===== config.mk =====
export PLATFORM = ihp-sg13g2
export DESIGN_NAME = div_seq_flat
export DESIGN_NICKNAME = d
export VERILOG_FILES = /design/src/rtl/div_if.sv /design/src/rtl/div_seq.sv /design/src/flat_wrapper.sv
export SDC_FILE = /design/constraint.sdc
export NUM_CORES = 1
export LEC_CHECK = 0
export BUFFER_PORTS_ARGS = -buffer_cell sg13g2_buf_2
export CAP_MARGIN = 20
export CORE_ASPECT_RATIO = 1.2
export CORE_MARGIN = 20
export CORE_UTILIZATION = 55
export DETAILED_ROUTE_END_ITERATION = 16
export HOLD_SLACK_MARGIN = 0.08
export PLACE_DENSITY = 0.87
export SETUP_SLACK_MARGIN = 0.05
export SLEW_MARGIN = 20
export SYNTH_ARGS = -nofsm -noshare
export SYNTH_HDL_FRONTEND = slang
export SYNTH_SLANG_ARGS = --single-unit

===== constraint.sdc =====
create_clock -name clk -period 11.1 [get_ports clk]
set_input_delay 1.665 -clock clk [delete_from_list [all_inputs] [get_ports clk]]
set_output_delay 1.665 -clock clk [all_outputs]
set_load 0.05 [all_outputs]

===== src/rtl/div_if.sv =====
// Request/response bundle between the EX stage (master) and the divider (slave).
interface div_if;
  logic        start_i;
  logic        signed_div_i;
  logic [31:0] opdata1_i;
  logic [31:0] opdata2_i;
  logic        annul_i;
  logic [63:0] result_o;
  logic        ready_o;
  logic        busy_o;

  modport master (
    output start_i, signed_div_i, opdata1_i, opdata2_i, annul_i,
    input  result_o, ready_o, busy_o
  );

  modport slave (
    input  start_i, signed_div_i, opdata1_i, opdata2_i, annul_i,
    output result_o, ready_o, busy_o
  );
endinterface


===== src/rtl/div_seq.sv =====
// Multi-cycle restoring divider for the EX stage: 32 iterations, one quotient bit per cycle.
// Presents {remainder, quotient} for the HI/LO write path; handles DIV and DIVU.
module div_seq (
  input  logic clk,
  input  logic rst,
  div_if.slave bus_io
);

  typedef enum logic [1:0] {
    StIdle   = 2'b00,
    StByZero = 2'b01,
    StOn     = 2'b10,
    StEnd    = 2'b11
  } state_e;

  state_e      state_q, state_d;
  logic [5:0]  cnt_q, cnt_d;
  logic [31:0] dvd_q, dvd_d;
  logic [31:0] dvs_q, dvs_d;
  logic [32:0] rem_q, rem_d;
  logic [31:0] quot_q, quot_d;
  logic        neg_quot_q, neg_quot_d;
  logic        neg_rem_q, neg_rem_d;
  logic [63:0] result_q, result_d;
  logic        ready_q, ready_d;

  logic        accept;
  logic        div_by_zero;
  logic        iter_done;
  logic [31:0] op1_abs, op2_abs;
  logic [32:0] rem_shift, rem_sub;
  logic        rem_ge;
  logic [31:0] quot_fix, rem_fix;

  assign accept      = bus_io.start_i && !bus_io.annul_i;
  assign div_by_zero = (bus_io.opdata2_i == 32'd0);
  assign iter_done   = (cnt_q == 6'd32);

  // Magnitudes; 0x80000000 negates to itself, which is the intended wrap.
  assign op1_abs = (bus_io.signed_div_i && bus_io.opdata1_i[31]) ?
                   (~bus_io.opdata1_i + 32'd1) : bus_io.opdata1_i;
  assign op2_abs = (bus_io.signed_div_i && bus_io.opdata2_i[31]) ?
                   (~bus_io.opdata2_i + 32'd1) : bus_io.opdata2_i;

  assign rem_shift = {rem_q[31:0], dvd_q[31]};
  assign rem_ge    = (rem_shift >= {1'b0, dvs_q});
  assign rem_sub   = rem_shift - {1'b0, dvs_q};

  assign quot_fix = neg_quot_q ? (~quot_q + 32'd1) : quot_q;
  assign rem_fix  = neg_rem_q ? (~rem_q[31:0] + 32'd1) : rem_q[31:0];

  // State register
  always_ff @(posedge clk or posedge rst) begin
    if (rst) begin
      state_q    <= StIdle;
      cnt_q      <= 6'd0;
      dvd_q      <= 32'd0;
      dvs_q      <= 32'd0;
      rem_q      <= 33'd0;
      quot_q     <= 32'd0;
      neg_quot_q <= 1'b0;
      neg_rem_q  <= 1'b0;
      result_q   <= 64'd0;
      ready_q    <= 1'b0;
    end else begin
      state_q    <= state_d;
      cnt_q      <= cnt_d;
      dvd_q      <= dvd_d;
      dvs_q      <= dvs_d;
      rem_q      <= rem_d;
      quot_q     <= quot_d;
      neg_quot_q <= neg_quot_d;
      neg_rem_q  <= neg_rem_d;
      result_q   <= result_d;
      ready_q    <= ready_d;
    end
  end

  // Next-state logic
  always_comb begin
    state_d = state_q;
    case (state_q)
      StIdle: begin
        if (accept) state_d = div_by_zero ? StByZero : StOn;
      end
      StByZero: begin
        state_d = bus_io.annul_i ? StIdle : StEnd;
      end
      StOn: begin
        if (bus_io.annul_i)  state_d = StIdle;
        else if (iter_done)  state_d = StEnd;
      end
      StEnd: begin
        if (!bus_io.start_i) state_d = StIdle;
      end
      default: state_d = StIdle;
    endcase
  end

  // Datapath and output next values
  always_comb begin
    cnt_d      = cnt_q;
    dvd_d      = dvd_q;
    dvs_d      = dvs_q;
    rem_d      = rem_q;
    quot_d     = quot_q;
    neg_quot_d = neg_quot_q;
    neg_rem_d  = neg_rem_q;
    result_d   = result_q;
    ready_d    = ready_q;
    case (state_q)
      StIdle: begin
        if (accept) begin
          dvd_d      = op1_abs;
          dvs_d      = op2_abs;
          neg_quot_d = bus_io.signed_div_i && (bus_io.opdata1_i[31] ^ bus_io.opdata2_i[31]);
          neg_rem_d  = bus_io.signed_div_i && bus_io.opdata1_i[31];
          cnt_d      = 6'd0;
          rem_d      = 33'd0;
          quot_d     = 32'd0;
        end
      end
      StByZero: begin
        result_d = 64'd0;
        ready_d  = !bus_io.annul_i;
      end
      StOn: begin
        if (bus_io.annul_i) begin
          result_d = 64'd0;
          ready_d  = 1'b0;
        end else if (iter_done) begin
          result_d = {rem_fix, quot_fix};
          ready_d  = 1'b1;
        end else begin
          rem_d  = rem_ge ? rem_sub : rem_shift;
          quot_d = {quot_q[30:0], rem_ge};
          dvd_d  = {dvd_q[30:0], 1'b0};
          cnt_d  = cnt_q + 6'd1;
        end
      end
      StEnd: begin
        if (!bus_io.start_i) begin
          result_d = 64'd0;
          ready_d  = 1'b0;
        end
      end
      default: begin
        result_d = 64'd0;
        ready_d  = 1'b0;
      end
    endcase
  end

  assign bus_io.result_o = result_q;
  assign bus_io.ready_o  = ready_q;
  assign bus_io.busy_o   = (state_q == StOn) || (state_q == StByZero);

endmodule


===== src/flat_wrapper.sv =====
// flat-port wrapper written by rule: the top's interface ports become plain ports
module div_seq_flat 
  (clk, rst, bus_io_start_i, bus_io_signed_div_i, bus_io_opdata1_i, bus_io_opdata2_i, bus_io_annul_i, bus_io_result_o, bus_io_ready_o, bus_io_busy_o);
  div_if bus_io_i ();
  input  logic clk;
  input  logic rst;
  input wire logic [$bits(bus_io_i.start_i)-1:0] bus_io_start_i;
  input wire logic [$bits(bus_io_i.signed_div_i)-1:0] bus_io_signed_div_i;
  input wire logic [$bits(bus_io_i.opdata1_i)-1:0] bus_io_opdata1_i;
  input wire logic [$bits(bus_io_i.opdata2_i)-1:0] bus_io_opdata2_i;
  input wire logic [$bits(bus_io_i.annul_i)-1:0] bus_io_annul_i;
  output wire logic [$bits(bus_io_i.result_o)-1:0] bus_io_result_o;
  output wire logic [$bits(bus_io_i.ready_o)-1:0] bus_io_ready_o;
  output wire logic [$bits(bus_io_i.busy_o)-1:0] bus_io_busy_o;
  assign bus_io_i.start_i = bus_io_start_i;
  assign bus_io_i.signed_div_i = bus_io_signed_div_i;
  assign bus_io_i.opdata1_i = bus_io_opdata1_i;
  assign bus_io_i.opdata2_i = bus_io_opdata2_i;
  assign bus_io_i.annul_i = bus_io_annul_i;
  assign bus_io_result_o = bus_io_i.result_o;
  assign bus_io_ready_o = bus_io_i.ready_o;
  assign bus_io_busy_o = bus_io_i.busy_o;
  div_seq u_core (.clk(clk), .rst(rst), .bus_io(bus_io_i));
endmodule

Word level (Yosys, flattened, before mapping)
Cells that the tools add are included.
{"block": "word_totals", "word_cells": 81, "inputBits": 69, "reg_bits": 203, "output_inout_bits": 66}
{"block": "classes", "addsub": 6, "magnitude_cmp": 1, "n_reduce_logical": 14, "n_eq_ne": 9, "mux": 36, "n_bitwise": 5}
{"cell": "32-bit two-way mux", "n": 14}
{"cell": "64-bit two-way mux", "n": 3}
{"cell": "32-bit case mux with 2 select lines", "n": 3}
{"cell": "64-bit case mux with 3 select lines", "n": 1}
{"cell": "32-bit by 1-bit adder with 32-bit output (second input constant)", "n": 4}
{"cell": "32-bit NOT", "n": 4}
{"cell": "33-bit by 32-bit greater-or-equal comparator with 1-bit output", "n": 1}
{"cell": "32-bit logical NOT", "n": 1}
{"cell": "32-bit subtractor", "n": 1}
{"cell": "6-bit two-way mux", "n": 3}
{"cell": "2-bit two-way mux", "n": 6}
{"cell": "6-bit case mux with 2 select lines", "n": 1}
{"cell": "2-bit case mux with 4 select lines", "n": 1}
{"cell": "6-bit by 1-bit adder with 6-bit output (second input constant)", "n": 1}
{"cell": "6-bit == test (second input constant)", "n": 1}
{"cell": "2-bit inequality test (second input constant)", "n": 3}
{"cell": "3-bit AND reduction", "n": 2}
{"cell": "2-bit == test (second input constant)", "n": 2}
{"cell": "1-bit logical AND", "n": 4}
{"cell": "4-bit AND reduction", "n": 1}
{"cell": "1-bit two-way mux", "n": 3}
{"cell": "3-bit by 2-bit inequality test with 1-bit output (second input constant)", "n": 1}
{"cell": "1-bit case mux with 3 select lines", "n": 1}
{"cell": "3-bit nonzero test", "n": 1}
{"cell": "other kinds (8)", "n": 8}

Depth between registers and ports, before layout
Gate-level depths: netlist of the first run.
{"block": "depth", "word_depth": 6, "mapped_depth": 16, "mapped_depth_nobuf": 12}

Worst setup path before layout of the first run
OpenSTA, ideal clock, no wires.
{"block": "synth_path", "kind": "input -> register", "startpoint": "input port bus_io_opdata2_i[0]", "endpoint": "register u_core.state_q[0]", "setup_ns": 0.122, "required_ns": 10.978, "path_buffers": 1, "arrival_time_ns": 3.404, "setup_slack_ns": 7.574, "stages": 13, "cell_sequence": "nor4_2 -> and4_1 -> nand4_1 -> nor4_2 -> nand3_1 -> buf_1 -> or4_1 -> nor3_2 -> and2_1 -> nor2b_1 -> nand2b_1 -> or4_1 -> nand3_1"}
{"block": "synth_between", "elab_chain_len": 4}
{"item": "start, declared", "line": "flat_wrapper.sv:10", "text": "input wire logic [$bits(bus_io_i.opdata2_i)-1:0] bus_io_opdata2_i;"}
{"item": "32-bit logical NOT", "line": "div_seq.sv:36", "text": "assign div_by_zero = (bus_io.opdata2_i == 32'd0);"}
{"item": "2-bit two-way mux (2 in a row)", "line": "div_seq.sv:84", "text": "if (accept) state_d = div_by_zero ? StByZero : StOn;"}
{"item": "2-bit case mux with 4 select lines", "line": "div_seq.sv:82", "text": "case (state_q)"}
{"item": "end signal, assigned", "line": "div_seq.sv:55", "text": "state_q <= StIdle;"}
{"item": "end signal, assigned", "line": "div_seq.sv:66", "text": "state_q <= state_d;"}
{"item": "end, declared", "line": "div_seq.sv:16", "text": "state_e state_q, state_d;"}
No other way between the ends. The select of a mux whose other input is x is not followed.
A chain may end at the register's enable or synchronous reset.

Final worst setup path of the first run
Ends and elaborated chain as after synthesis.

==> results of run 1 <==
[power by group through the flow]
stage	clock [µW]	sequential (µW)	combinational [µW]
floorplan	0	1150	578
global placement	0	1200	623
detailed placement	0	1200	645
CTS	627	1200	650
global route	651	1210	730
finish	622	1200	658
[stage by stage]
stage                     hold WS, ns  cell area, µm²  power [µW]  instances  util [%]
after global placement          0.271           24200        1820       1737      59.2
after global routing            0.293           25600        2590       1771      62.7
final                           0.280           25600        2480       1771      62.7
after detailed placement        0.275           24200        1850       1737      59.2
after CTS                       0.283           25600        2470       1771      62.7
after floorplan                 0.262           23000        1730       1597         -
[routing by layer]
metal	up-vias	part of all wire, %
Metal1	5818	-
Metal2	5063	55
Metal4	8	4.6
Metal3	361	40
Metal5	-	0.030
[cells in the mapped netlist, types with 13 or more instances]
cell	count
sg13g2_inv_1	91
sg13g2_nand3_1	71
sg13g2_dfrbpq_1	203
sg13g2_a221oi_1	16
sg13g2_buf_1	119
sg13g2_a21o_1	13
sg13g2_nor4_1	15
sg13g2_nand4_1	13
sg13g2_nand2b_1	41
sg13g2_nand2_1	213
sg13g2_nor2b_1	40
sg13g2_o21ai_1	262
sg13g2_xor2_1	57
sg13g2_a21oi_1	77
sg13g2_xnor2_1	125
sg13g2_nor3_1	37
sg13g2_and2_1	13
sg13g2_nor2_1	110
[sequential cells by signal, summed over array words and instances, names as in the netlist]
| signal | count |
|---|---|
| u_core.neg_rem_q | 1 |
| u_core.dvd_q | 32 |
| u_core.rem_q | 32 |
| u_core.quot_q | 32 |
| u_core.state_q | 2 |
| u_core.cnt_q | 6 |
| u_core.bus_io.ready_o | 1 |
| u_core.dvs_q | 32 |
| u_core.neg_quot_q | 1 |
| u_core.bus_io.result_o | 64 |
[final cells by class]
class                           count  area, µm²
Fill cell                        2073      15200
Multi-Input combinational cell   1169      11500
Sequential cell                   203       9940
Timing Repair Buffer              274       2230
Clock buffer                       34       1430
Inverter                           91        495
[path summary, 6_finish.rpt]
kind	from	endpoint	slack [ns]	cells after the start
max in group asynchronous	rst	u_core.dvd_q[0]	8.15	7
max	bus_io_opdata2_i[0]	u_core.state_q[0]	7.27	13
min	u_core.bus_io.result_o[39]	u_core.bus_io.result_o[39]	0.28	2
max reg2reg	u_core.rem_q[0]	u_core.rem_q[11]	7.98	16
min reg2reg	u_core.bus_io.result_o[39]	u_core.bus_io.result_o[39]	0.28	2
min in group asynchronous	rst	u_core.rem_q[8]	1.75	2
[worst max-delay path, cell delays in order]
cell and delay [ns]:
sg13g2_buf_2 0.12, sg13g2_nor4_2 0.20, sg13g2_and4_1 0.22, sg13g2_nand4_1 0.28
sg13g2_nor4_2 0.23, sg13g2_nand3_1 0.30, sg13g2_or4_1 0.29, sg13g2_nor3_2 0.12
sg13g2_and2_1 0.13, sg13g2_nor2b_1 0.14, sg13g2_nand2b_1 0.09, sg13g2_or4_1 0.16
sg13g2_nand3_1 0.04
[logic make-up (layout without fill, tap and decap cells)]
| family | Yosys count | in the layout | share of synthesized area, % |
|---|---|---|---|
| simple gates | 607 | 607 | 22.8 |
| compound gates | 377 | 377 | 15.5 |
| buf+inv | 225 | 399 | 6.64 |
| flops | 203 | 203 | 43.3 |
| xor+xnor | 182 | 182 | 11.5 |
| mux | 3 | 3 | 0.237 |
==> tab_implementation.tex, run 1 <==
\begin{tabular}{lr}
\hline
Metric & Value \\
\hline
\multicolumn{2}{l}{\textbf{Outcome}} \\
Outcome & finished clean \\
\multicolumn{2}{l}{\textbf{Yosys}} \\
Cell types occupying the most area after synthesis & sg13g2\_dfrbpq\_1, sg13g2\_o21ai\_1, sg13g2\_xnor2\_1, sg13g2\_nand2\_1, sg13g2\_buf\_1 \\
Syn avg cell area & 14.4 µm² \\
Number of synthesized register bits & 203 \\
Net count after synthesis & 1,666 \\
Syn Inst Count & 1,597 \\
Distinct cell type count of the synthesized netlist & 34 \\
Top cell type's share of synthesized area & 43.3\% \\
Syn Std Cell Area & 23,000 µm² \\
Share of the yosys chip area belonging to registers & 43.3\% \\
Yosys top cell by area & sg13g2\_dfrbpq\_1 \\
Count of synthesis-stage warnings from yosys & 1 \\
Leading register cell type out of synthesis & sg13g2\_dfrbpq\_1 \\
\multicolumn{2}{l}{\textbf{Global route}} \\
Via count of the first global-routing pass & 10.8k \\
Total congestion overflow & 0 \\
Busiest layer in global routing & Metal2 \\
Wire length of the first global-routing pass & 69,600 µm \\
Routing usage on Metal4 & 0.140\% \\
Routing usage on Metal2 & 26.1\% \\
Pin count of the biggest net entering global routing & 9 \\
Metal3 usage & 13.5\% \\
Initial antenna violation count & 0 \\
Global Route Usage Sum & 9.57\% \\
\multicolumn{2}{l}{\textbf{Die}} \\
Placeable core region & 40,800 µm² \\
Area enclosed by the die boundary & 59,800 µm² \\
Tap Cells & 0 \\
Top-level I/O count & 135 \\
Starting density of the core & 56.3\% \\
Vertical extent of the die & 264 µm \\
Floorplan die width & 227 µm \\
Number of rows in the core area & 58 \\
\multicolumn{2}{l}{\textbf{Routing}} \\
Count of antenna-violating nets left after detailed routing & 0 \\
1st-iter DRT viols & 643 \\
Metal4 Routed Length & 2020 µm \\
Metal2 WL & 24,300 µm \\
Total Wirelength & 43,900 µm \\
TritonRoute pass-1 iters & 5 \\
Metal3 layer wire length in the routed design & 17,600 µm \\
DRC Markers & 0 \\
Total via count in the routed design & 11.3k \\
Drt wl/cell & 24.8 µm \\
Average via count per standard cell & 6.35 \\
\multicolumn{2}{l}{\textbf{Setup path}} \\
Critical path startpoint category & input port \\
Worst-path fanout max & 6 \\
Crit path required time & 11.27 ns \\
Kind of capture point of the worst setup path & register \\
WS Path Type & in -> reg \\
Arrival time reported for the critical path endpoint & 4.00 ns \\
\multicolumn{2}{l}{\textbf{Placement}} \\
Quantity of I/O buffers inserted on ports & 134 \\
DPL Wire Length & 34,500 µm \\
Pre-CTS setup slack & 6.94 ns \\
Placer congestion estimate & 0.505 \\
\multicolumn{2}{l}{\textbf{Clock tree}} \\
H-tree depth & 2 \\
Clock latency of the later-clocked register in the worst-skew pair & 0.30 ns \\
CTS tree & built \\
Root cell of the clock tree & sg13g2\_buf\_8 \\
CTS clock-pin slew for the worst setup and hold paths & 0.03 ns \\
Number of buffers on the longest clock path & 3 \\
Post-CTS Resized & 0 \\
Hold buffers post-CTS & 0 \\
Setup repair bufs after CTS & 0 \\
Number of clock buffers inserted by TritonCTS & 31 \\
Clock Sinks & 203 \\
\multicolumn{2}{l}{\textbf{Power}} \\
Sw frac & 27.2\% \\
Register share of total power & 48.3\% \\
Largest voltage drop on the vdd net & 2.27 mV \\
Clk network pwr share & 25.1\% \\
Comb power frac & 26.6\% \\
Cell-internal power & 1800 µW \\
Areal power density over the cells & 96.7 nW/µm² \\
Reported net switching power & 675 µW \\
Leakage power & 1.10 µW \\
\multicolumn{2}{l}{\textbf{STA}} \\
Max-Slew Margin vs Limit & 74.4\% \\
Slew of the pin with the lowest slew margin & 0.643 ns \\
Part of the cycle the worst path needs & 34.5\% \\
Post-Route Skew & 0.00877 ns \\
Setup violation total in the final timing report & 0 \\
RSZ-0062 raised after global routing & false \\
Achievable frequency & 0.261 GHz \\
Final count of hold timing violations & 0 \\
Number of max-fanout violations in the final report & 0 \\
Final worst slack & 7.27 ns \\
Time the final worst path needs with I/O delays and setup & 3.83 ns \\
Final Slew Violations & 0 \\
Total Neg Setup Slack & 0 ns \\
\multicolumn{2}{l}{\textbf{Finish}} \\
Most common cell after layout, fill and taps aside & sg13g2\_o21ai\_1 \\
Fraction of layout cells with a size suffix above 1 & 10.3\% \\
\# diodes & 0 \\
Net count of the finished layout & 1,839 \\
Most frequent cells in the layout & sg13g2\_o21ai\_1, sg13g2\_nand2\_1, sg13g2\_dfrbpq\_1 \\
Synthesis-to-layout area growth & 11.5\% \\
\multicolumn{2}{l}{\textbf{Worst hold path}} \\
Min-Delay Path Class & reg -> reg \\
\multicolumn{2}{l}{\textbf{Job}} \\
Number of violations of the max-capacitance limit & 0 \\
\hline
\end{tabular}
No activity file was read; power rests on OpenSTA's default activity.
==> run 2: changes to the inputs <==
==> constraint.sdc (replaced) <==
create_clock -name clk -period 4 [get_ports clk]
set_input_delay 0.6 -clock clk [delete_from_list [all_inputs] [get_ports clk]]
set_output_delay 0.6 -clock clk [all_outputs]
set_load 0.05 [all_outputs]
==> tab_implementation.tex, run 2 (synthesis results as in run 1) <==
\begin{tabular}{lr}
\hline
Metric & Value \\
\hline
\multicolumn{2}{l}{\textbf{Outcome}} \\
Outcome & finished clean (unchanged) \\
\multicolumn{2}{l}{\textbf{STA}} \\
Achievable frequency & 0.341 GHz \\
Max-Slew Margin vs Limit & 82.3\% (was 74.4\%) \\
Time the final worst path needs with I/O delays and setup & 2.94 ns \\
Part of the cycle the worst path needs & 73.4\% \\
Final count of hold timing violations & 0 (unchanged) \\
Number of max-fanout violations in the final report & 0 (unchanged) \\
Slew of the pin with the lowest slew margin & 0.443 ns (was 0.643 ns) \\
Setup violation total in the final timing report & 0 (unchanged) \\
Post-Route Skew & 0.00838 ns (was 0.00877 ns) \\
Final Slew Violations & 0 (unchanged) \\
RSZ-0062 raised after global routing & false (unchanged) \\
Total Neg Setup Slack & 0 ns (unchanged) \\
\multicolumn{2}{l}{\textbf{Routing}} \\
TritonRoute pass-1 iters & 5 (unchanged) \\
Drt wl/cell & 24.7 µm (was 24.8 µm) \\
1st-iter DRT viols & 617 (was 643) \\
Total Wirelength & 44,000 µm (was 43,900 µm) \\
Total via count in the routed design & 11.3k (about the same) \\
DRC Markers & 0 (unchanged) \\
Average via count per standard cell & 6.37 (was 6.35) \\
Count of antenna-violating nets left after detailed routing & 0 (unchanged) \\
\multicolumn{2}{l}{\textbf{Clock tree}} \\
CTS clock-pin slew for the worst setup and hold paths & 0.03 ns (about the same) \\
Number of buffers on the longest clock path & 3 (unchanged) \\
Clock Sinks & 203 (unchanged) \\
Post-CTS Resized & 0 (unchanged) \\
Clock latency of the later-clocked register in the worst-skew pair & 0.30 ns (about the same) \\
Hold buffers post-CTS & 0 (unchanged) \\
CTS tree & built (unchanged) \\
Root cell of the clock tree & sg13g2\_buf\_8 (unchanged) \\
Setup repair bufs after CTS & 0 (unchanged) \\
Number of clock buffers inserted by TritonCTS & 31 (unchanged) \\
H-tree depth & 2 (unchanged) \\
\multicolumn{2}{l}{\textbf{Setup path}} \\
Critical path startpoint category & register (was input port) \\
Crit path required time & 4.17 ns (was 11.27 ns) \\
Capture instance of the worst register-to-register path & u\_core.rem\_q[12] (was u\_core.rem\_q[11]) \\
Cell with the largest stage delay on the worst path & sg13g2\_nor4\_1 (was sg13g2\_nand3\_1) \\
Number of cell instances on the worst register-to-register path & 16 (unchanged) \\
Termination of the worst setup path & u\_core.rem\_q[12] (was u\_core.state\_q[0]) \\
Maximum single-stage delay on the critical path & 0.30 ns (about the same) \\
Kind of capture point of the worst setup path & register (unchanged) \\
Most prevalent standard cell on the critical path & sg13g2\_buf\_1 \\
Worst-path fanout max & 8 (was 6) \\
Critical Path Source & u\_core.rem\_q[0] (was bus\_io\_opdata2\_i[0]) \\
Arrival time reported for the critical path endpoint & 3.11 ns (was 4.00 ns) \\
WS Path Type & reg -> reg (was in -> reg) \\
Worst setup slack for register-to-register paths & 1.06 ns (was 7.98 ns) \\
Critical register-to-register path startpoint & u\_core.rem\_q[0] (unchanged) \\
Cells along the critical path & buf\_1 > nor2b\_1 > a21oi\_1 > nand4\_1 > a22oi\_1 > a21oi\_1 > nor3\_2 > a21oi\_1 > nor4\_1 > nor2\_2 > buf\_1 > buf\_1 > buf\_1 > nor2\_1 > xnor2\_1 > o21ai\_1 (was buf\_2 > nor4\_2 > and4\_1 > nand4\_1 > nor4\_2 > nand3\_1 > or4\_1 > nor3\_2 > and2\_1 > nor2b\_1 > nand2b\_1 > or4\_1 > nand3\_1) \\
\multicolumn{2}{l}{\textbf{Job}} \\
Number of violations of the max-capacitance limit & 0 (unchanged) \\
\multicolumn{2}{l}{\textbf{Finish}} \\
Number of flip-flops under the largest register name & 64 (unchanged) \\
Synthesis-to-layout area growth & 11.7\% (was 11.5\%) \\
\# diodes & 0 (unchanged) \\
Net count of the finished layout & 1,846 (was 1,839) \\
Fraction of layout cells with a size suffix above 1 & 10.4\% (was 10.3\%) \\
Final cell count without fillers & 1,778 (was 1,771) \\
Post-Route Utilization & 62.9\% (was 62.7\%) \\
Most common cell after layout, fill and taps aside & sg13g2\_o21ai\_1 (unchanged) \\
Most frequent cells in the layout & sg13g2\_o21ai\_1, sg13g2\_nand2\_1, sg13g2\_dfrbpq\_1 (unchanged) \\
\multicolumn{2}{l}{\textbf{Placement}} \\
Quantity of I/O buffers inserted on ports & 134 (unchanged) \\
DPL Wire Length & 35,000 µm (was 34,500 µm) \\
Placer congestion estimate & 0.527 (was 0.505) \\
Cells after DPL & 1,744 (was 1,737) \\
\multicolumn{2}{l}{\textbf{Die}} \\
Starting density of the core & 56.3\% (unchanged) \\
Placeable core region & 40,800 µm² (unchanged) \\
Tap Cells & 0 (unchanged) \\
Vertical extent of the die & 264 µm (unchanged) \\
Floorplan die width & 227 µm (unchanged) \\
Area enclosed by the die boundary & 59,800 µm² (unchanged) \\
Top-level I/O count & 135 (unchanged) \\
Number of rows in the core area & 58 (unchanged) \\
\multicolumn{2}{l}{\textbf{Global route}} \\
Pin count of the biggest net entering global routing & 9 (unchanged) \\
Wire length of the first global-routing pass & 70,000 µm (was 69,600 µm) \\
Total congestion overflow & 0 (unchanged) \\
Initial antenna violation count & 0 (unchanged) \\
Global Route Usage Sum & 9.59\% (was 9.57\%) \\
Via count of the first global-routing pass & 10.9k (was 10.8k) \\
\multicolumn{2}{l}{\textbf{Power}} \\
Largest voltage drop on the vdd net & 6.60 mV (was 2.27 mV) \\
Leakage power & 1.10 µW (about the same) \\
Areal power density over the cells & 268 nW/µm² (was 96.7 nW/µm²) \\
\multicolumn{2}{l}{\textbf{Worst hold path}} \\
Min-Delay Path Class & reg -> reg (unchanged) \\
Worst hold path depth & 2 (unchanged) \\
\hline
\end{tabular}
==> run 2: layout make-up <==
type                    instances  area (µm²)
fillers                      2083       15200
inverters                      91         497
repair buffers                281        2290
flip-flops and latches        203        9940
clock buffers                  34        1430
multi-input cells            1169       11500
==> run 2: metrics by stage <==
step	area, µm²	total power [µW]	worst slack [ns]	hold WS [ns]
2_1_floorplan	23000	4780	1.45	0.262
3_3_place_gp	24200	5060	1.01	0.270
3_5_place_dp	24200	5130	0.894	0.276
4_1_cts	25700	6860	1.11	0.283
5_1_grt	25700	7180	0.862	0.296
6_report	25700	6870	1.06	0.280
==> run 2: worst min path at each step <==
stage / to / slack, ns / startpoint
final: u_core.bus_io.result_o[29] / 0.28 / u_core.bus_io.result_o[29]
after global routing: u_core.bus_io.result_o[36] / 0.30 / u_core.bus_io.result_o[36]
after CTS: u_core.bus_io.result_o[60] / 0.28 / u_core.bus_io.result_o[60]
after detailed placement: u_core.bus_io.result_o[60] / 0.28 / u_core.bus_io.result_o[60]
after global placement: u_core.quot_q[27] / 0.27 / u_core.quot_q[26]
after floorplan: u_core.dvd_q[19] / 0.26 / u_core.dvd_q[19]
==> run 2: power by group <==
group          switching (µW)  total [µW]  internal [µW]
clock network             588        1730           1140
logic                    1060        1830            764
registers                 222        3320           3100
==> run 2: routing by layer <==
| layer | share of wire [%] | GRT usage (%) | wire length, µm |
|---|---|---|---|
| Metal4 | 5.2 | 0.523 | 2290 |
| Metal2 | 55 | 25.6 | 24000 |
| Metal5 | 0.13 | 0 | 57 |
| Metal3 | 40 | 13.7 | 17600 |
==> run 2: critical path, delay by kind of cell, from the launching register on <==
family | cells | cell delay [ns]
xor gates and xnor gates | 1 | 0.10
DFF | 1 | 0.20
buffers and inverters | 4 | 0.65
and+or+nand+nor | 6 | 0.99
AOI/OAI and AO/OA | 5 | 0.84
==> run 3: changes to the inputs <==
--- a/config.mk
+++ b/config.mk
@@ -5,14 +5,15 @@
 export SDC_FILE = /design/constraint.sdc
 export NUM_CORES = 1
 export LEC_CHECK = 0
+export ABC_AREA = 1
 export BUFFER_PORTS_ARGS = -buffer_cell sg13g2_buf_2
 export CAP_MARGIN = 20
 export CORE_ASPECT_RATIO = 1.2
 export CORE_MARGIN = 20
-export CORE_UTILIZATION = 55
+export CORE_UTILIZATION = 54
 export DETAILED_ROUTE_END_ITERATION = 16
 export HOLD_SLACK_MARGIN = 0.08
-export PLACE_DENSITY = 0.87
+export PLACE_DENSITY = 0.9
 export SETUP_SLACK_MARGIN = 0.05
 export SLEW_MARGIN = 20
 export SYNTH_ARGS = -nofsm -noshare
==> constraint.sdc (replaced) <==
create_clock -name clk -period 2.4 [get_ports clk]
set_input_delay 0.36 -clock clk [delete_from_list [all_inputs] [get_ports clk]]
set_output_delay 0.36 -clock clk [all_outputs]
set_load 0.05 [all_outputs]
==> tab_implementation.tex, run 3 <==
\begin{tabular}{lr}
\hline
Metric & Value \\
\hline
\multicolumn{2}{l}{\textbf{Outcome}} \\
Outcome & finished, violations left (was finished clean) \\
Violations in the final reports & negative setup slack \\
\multicolumn{2}{l}{\textbf{Setup path}} \\
Crit path required time & 2.55 ns (was 4.17 ns) \\
Capture instance of the worst register-to-register path & u\_core.bus\_io.result\_o[63] (was u\_core.rem\_q[12]) \\
WS Path Type & reg -> reg (unchanged) \\
Largest delay contributor family on the critical path & simple AND/OR/NAND/NOR gates (unchanged) \\
Worst setup slack for register-to-register paths & -1.34 ns (was 1.06 ns) \\
Critical register-to-register path startpoint & u\_core.rem\_q[1] (was u\_core.rem\_q[0]) \\
Kind of capture point of the worst setup path & register (unchanged) \\
Maximum single-stage delay on the critical path & 0.24 ns (was 0.30 ns) \\
Worst-path fanout max & 3 (was 8) \\
Number of cell instances on the worst register-to-register path & 33 (was 16) \\
Cell with the largest stage delay on the worst path & sg13g2\_dfrbpq\_2 (was sg13g2\_nor4\_1) \\
Critical path startpoint category & register (unchanged) \\
WP buf/inv & 3 (was 4) \\
Most prevalent standard cell on the critical path & sg13g2\_nor2\_2 (was sg13g2\_buf\_1) \\
Arrival time reported for the critical path endpoint & 3.89 ns (was 3.11 ns) \\
\multicolumn{2}{l}{\textbf{Yosys}} \\
Top cell type's share of synthesized area & 44.9\% (was 43.3\%) \\
Post-synthesis share of cell area spent on and, or, nand and nor gates & 25.4\% (was 22.8\%) \\
Number of synthesized register bits & 203 (unchanged) \\
Cell types occupying the most area after synthesis & sg13g2\_dfrbpq\_1, sg13g2\_nand2\_1, sg13g2\_o21ai\_1, sg13g2\_a21oi\_1, sg13g2\_nand3\_1 (was sg13g2\_dfrbpq\_1, sg13g2\_o21ai\_1, sg13g2\_xnor2\_1, sg13g2\_nand2\_1, sg13g2\_buf\_1) \\
Mux cell area share after synthesis & 0\% (was 0.237\%) \\
Share of the yosys chip area belonging to registers & 44.9\% (was 43.3\%) \\
Compound-gate portion of the synthesized area & 16.7\% (was 15.5\%) \\
Most frequent cell after synthesis & sg13g2\_nand2\_1 (was sg13g2\_o21ai\_1) \\
List of most frequent post-synthesis cells & sg13g2\_nand2\_1, sg13g2\_o21ai\_1, sg13g2\_dfrbpq\_1 (was sg13g2\_o21ai\_1, sg13g2\_nand2\_1, sg13g2\_dfrbpq\_1) \\
Net count after synthesis & 1,704 (was 1,666) \\
Syn avg cell area & 13.6 µm² (was 14.4 µm²) \\
Yosys top cell by area & sg13g2\_dfrbpq\_1 (unchanged) \\
Count of synthesis-stage warnings from yosys & 1 (unchanged) \\
Distinct cell type count of the synthesized netlist & 33 (was 34) \\
Syn Std Cell Area & 22,200 µm² (was 23,000 µm²) \\
Xor/xnor share of the synthesized area & 5.17\% (was 11.5\%) \\
Syn Inst Count & 1,635 (was 1,597) \\
Largest family of logic cells by synthesized area & simple AND/OR/NAND/NOR gates (unchanged) \\
Leading register cell type out of synthesis & sg13g2\_dfrbpq\_1 (unchanged) \\
\multicolumn{2}{l}{\textbf{STA}} \\
Post-Route Skew & 0.0301 ns (was 0.00838 ns) \\
Number of max-fanout violations in the final report & 0 (unchanged) \\
Slew of the pin with the lowest slew margin & 0.424 ns (was 0.443 ns) \\
Final count of hold timing violations & 0 (unchanged) \\
Total Neg Setup Slack & -68.42 ns (was 0 ns) \\
Max-Slew Margin vs Limit & 83.1\% (was 82.3\%) \\
Achievable frequency & 0.267 GHz (was 0.341 GHz) \\
Time the final worst path needs with I/O delays and setup & 3.74 ns (was 2.94 ns) \\
Final Slew Violations & 0 (unchanged) \\
Part of the cycle the worst path needs & 156\% (was 73.4\%) \\
Final hold slack & 0.278 ns (was 0.280 ns) \\
Final worst slack & -1.34 ns (was 1.06 ns) \\
RSZ-0062 raised after global routing & true (was false) \\
Setup violation total in the final timing report & 102 (was 0) \\
\multicolumn{2}{l}{\textbf{Die}} \\
Placeable core region & 40,400 µm² (was 40,800 µm²) \\
Starting density of the core & 54.9\% (was 56.3\%) \\
Floorplan die width & 225 µm (was 227 µm) \\
Vertical extent of the die & 262 µm (was 264 µm) \\
Tap Cells & 0 (unchanged) \\
Top-level I/O count & 135 (unchanged) \\
Number of rows in the core area & 58 (unchanged) \\
Area enclosed by the die boundary & 58,900 µm² (was 59,800 µm²) \\
\multicolumn{2}{l}{\textbf{Worst hold path}} \\
Destination of the worst hold path & u\_core.dvd\_q[31] (was u\_core.bus\_io.result\_o[29]) \\
Hold Path Origin & bus\_io\_opdata1\_i[31] (was u\_core.bus\_io.result\_o[29]) \\
Min-Delay Path Class & in -> reg (was reg -> reg) \\
Worst hold path depth & 3 (was 2) \\
\multicolumn{2}{l}{\textbf{Power}} \\
Comb power frac & 53.1\% (was 26.6\%) \\
Sw frac & 41.0\% (was 27.3\%) \\
Leakage power & 0.919 µW (was 1.10 µW) \\
Cell-internal power & 12,400 µW (was 5000 µW) \\
Clk network pwr share & 14.1\% (was 25.1\%) \\
Register share of total power & 32.8\% (was 48.3\%) \\
Areal power density over the cells & 688 nW/µm² (was 268 nW/µm²) \\
Largest voltage drop on the vdd net & 23.7 mV (was 6.60 mV) \\
Total Power & 21,100 µW (was 6870 µW) \\
Reported net switching power & 8660 µW (was 1870 µW) \\
\multicolumn{2}{l}{\textbf{Placement}} \\
DPL Wire Length & 36,700 µm (was 35,000 µm) \\
Post-place instance area & 25,500 µm² (was 24,200 µm²) \\
Quantity of I/O buffers inserted on ports & 134 (unchanged) \\
Cells after DPL & 2,041 (was 1,744) \\
Placer congestion estimate & 0.509 (was 0.527) \\
\multicolumn{2}{l}{\textbf{Global route}} \\
Routing usage on Metal2 & 38.4\% (was 25.6\%) \\
Global Route Usage Sum & 15.5\% (was 9.59\%) \\
Total congestion overflow & 0 (unchanged) \\
Wire length of the first global-routing pass & 107,000 µm (was 70,000 µm) \\
Via count of the first global-routing pass & 15.1k (was 10.9k) \\
Initial antenna violation count & 0 (unchanged) \\
Metal3 usage & 19.3\% (was 13.7\%) \\
Pin count of the biggest net entering global routing & 9 (unchanged) \\
Routing usage on Metal4 & 7.32\% (was 0.523\%) \\
Busiest layer in global routing & Metal2 (unchanged) \\
\multicolumn{2}{l}{\textbf{Finish}} \\
Multi-input combinational cell area & 11,300 µm² (was 11,500 µm²) \\
Most frequent cells in the layout & sg13g2\_buf\_1, sg13g2\_o21ai\_1, sg13g2\_nand2\_1, sg13g2\_dfrbpq\_1, sg13g2\_buf\_2 (was sg13g2\_o21ai\_1, sg13g2\_nand2\_1, sg13g2\_dfrbpq\_1) \\
\# diodes & 0 (unchanged) \\
Final cell count without fillers & 2,392 (was 1,778) \\
Net count of the finished layout & 2,460 (was 1,846) \\
Total area of sequential cells & 9950 µm² (was 9940 µm²) \\
Number of fill cells in the layout & 1,375 (was 2,083) \\
Total non-filler cell area in the finished layout & 30,700 µm² (was 25,700 µm²) \\
Synthesis-to-layout area growth & 38.5\% (was 11.7\%) \\
Number of flip-flops under the largest register name & 64 (unchanged) \\
Most common cell after layout, fill and taps aside & sg13g2\_buf\_1 (was sg13g2\_o21ai\_1) \\
Fraction of layout cells with a size suffix above 1 & 20.9\% (was 10.4\%) \\
\multicolumn{2}{l}{\textbf{Job}} \\
Number of violations of the max-capacitance limit & 0 (unchanged) \\
\multicolumn{2}{l}{\textbf{Clock tree}} \\
Hold buffers post-CTS & 0 (unchanged) \\
Root cell of the clock tree & sg13g2\_buf\_8 (unchanged) \\
Clock Sinks & 203 (unchanged) \\
Number of clock buffers inserted by TritonCTS & 31 (unchanged) \\
CTS tree & built (unchanged) \\
CTS clock-pin slew for the worst setup and hold paths & 0.03 ns (about the same) \\
Number of buffers on the longest clock path & 3 (unchanged) \\
Clock latency of the later-clocked register in the worst-skew pair & 0.32 ns (was 0.30 ns) \\
H-tree depth & 2 (unchanged) \\
\multicolumn{2}{l}{\textbf{Routing}} \\
DRC Markers & 0 (unchanged) \\
Metal3 layer wire length in the routed design & 28,400 µm (was 17,600 µm) \\
Metal4 Routed Length & 19,100 µm (was 2290 µm) \\
TritonRoute pass-1 iters & 6 (was 5) \\
Metal2 WL & 32,500 µm (was 24,000 µm) \\
1st-iter DRT viols & 2,376 (was 617) \\
Count of antenna-violating nets left after detailed routing & 0 (unchanged) \\
Total Wirelength & 80,900 µm (was 44,000 µm) \\
Drt wl/cell & 33.8 µm (was 24.7 µm) \\
Total via count in the routed design & 17.2k (was 11.3k) \\
Average via count per standard cell & 7.19 (was 6.37) \\
\hline
\end{tabular}
[run 3: worst min-delay path, delay by kind of cell]
| kind | cells | cell delay [ns] |
|---|---|---|
| AOI/OAI and AO/OA | 1 | 0.05 |
| and+or+nand+nor | 1 | 0.05 |
| buffers and inverters | 1 | 0.08 |
[run 3: power by group through the flow]
stage / Sequential (µW) / Combinational [µW] / Clock (µW)
after floorplan: 7200 / 4110 / 0
after global placement: 6730 / 6490 / 0
after detailed placement: 6770 / 6750 / 0
after CTS: 6750 / 8310 / 2890
after global routing: 6970 / 11700 / 3070
final: 6920 / 11200 / 2980
[run 3: timing repair]
item | in CTS | in global routing
endpoints found under the setup margin | 71 | 102
gates resized for setup | 117 | 154
cloned | 0 | 0
setup buffers | 327 | 163
pin swaps | 34 | 109
[run 3: layer usage]
layer,up-vias,part of all wire (%)
Metal4,182,24
Metal1,6998,-
Metal2,7679,40
Metal5,-,1.0
Metal3,2350,35
[run 3: worst max path at each step]
stage	start	end	slack, ns	depth (start not counted)
2_1_floorplan	u_core.rem_q[0]	u_core.bus_io.result_o[63]	-0.48	33
3_3_place_gp	bus_io_opdata2_i[1]	u_core.state_q[1]	-0.63	34
3_5_place_dp	bus_io_opdata1_i[2]	u_core.dvd_q[30]	-0.71	31
4_1_cts	u_core.rem_q[1]	u_core.bus_io.result_o[63]	-0.45	33
5_1_grt	u_core.rem_q[1]	u_core.bus_io.result_o[63]	-1.44	33
6_report	u_core.rem_q[1]	u_core.bus_io.result_o[63]	-1.34	33
[run 3: cells by family (layout without fill, tap and decap cells)]
group,after synthesis,in the layout
flip-flops,203,203
buffers and inverters,260,1017
AO/OA/AOI/OAI,398,398
AND/OR/NAND/NOR,695,695
XOR/XNOR,79,79
[run 3: cell type report]
| cell class | count | area share [%] |
|---|---|---|
| multi-input combinational | 1172 | 36.8 |
| sequential | 203 | 32.4 |
| timing repair buffer | 800 | 22.3 |
| clock buffer | 34 | 4.67 |
| inverter | 183 | 3.81 |
[run 3: stage by stage]
| step | setup WS [ns] | utilization [%] |
|---|---|---|
| CTS | -0.453 | 73.8 |
| floorplan | -0.481 | - |
| detailed placement | -0.714 | 63.2 |
| global route | -1.44 | 76.0 |
| global placement | -0.630 | 63.2 |
| finish | -1.34 | 76.0 |
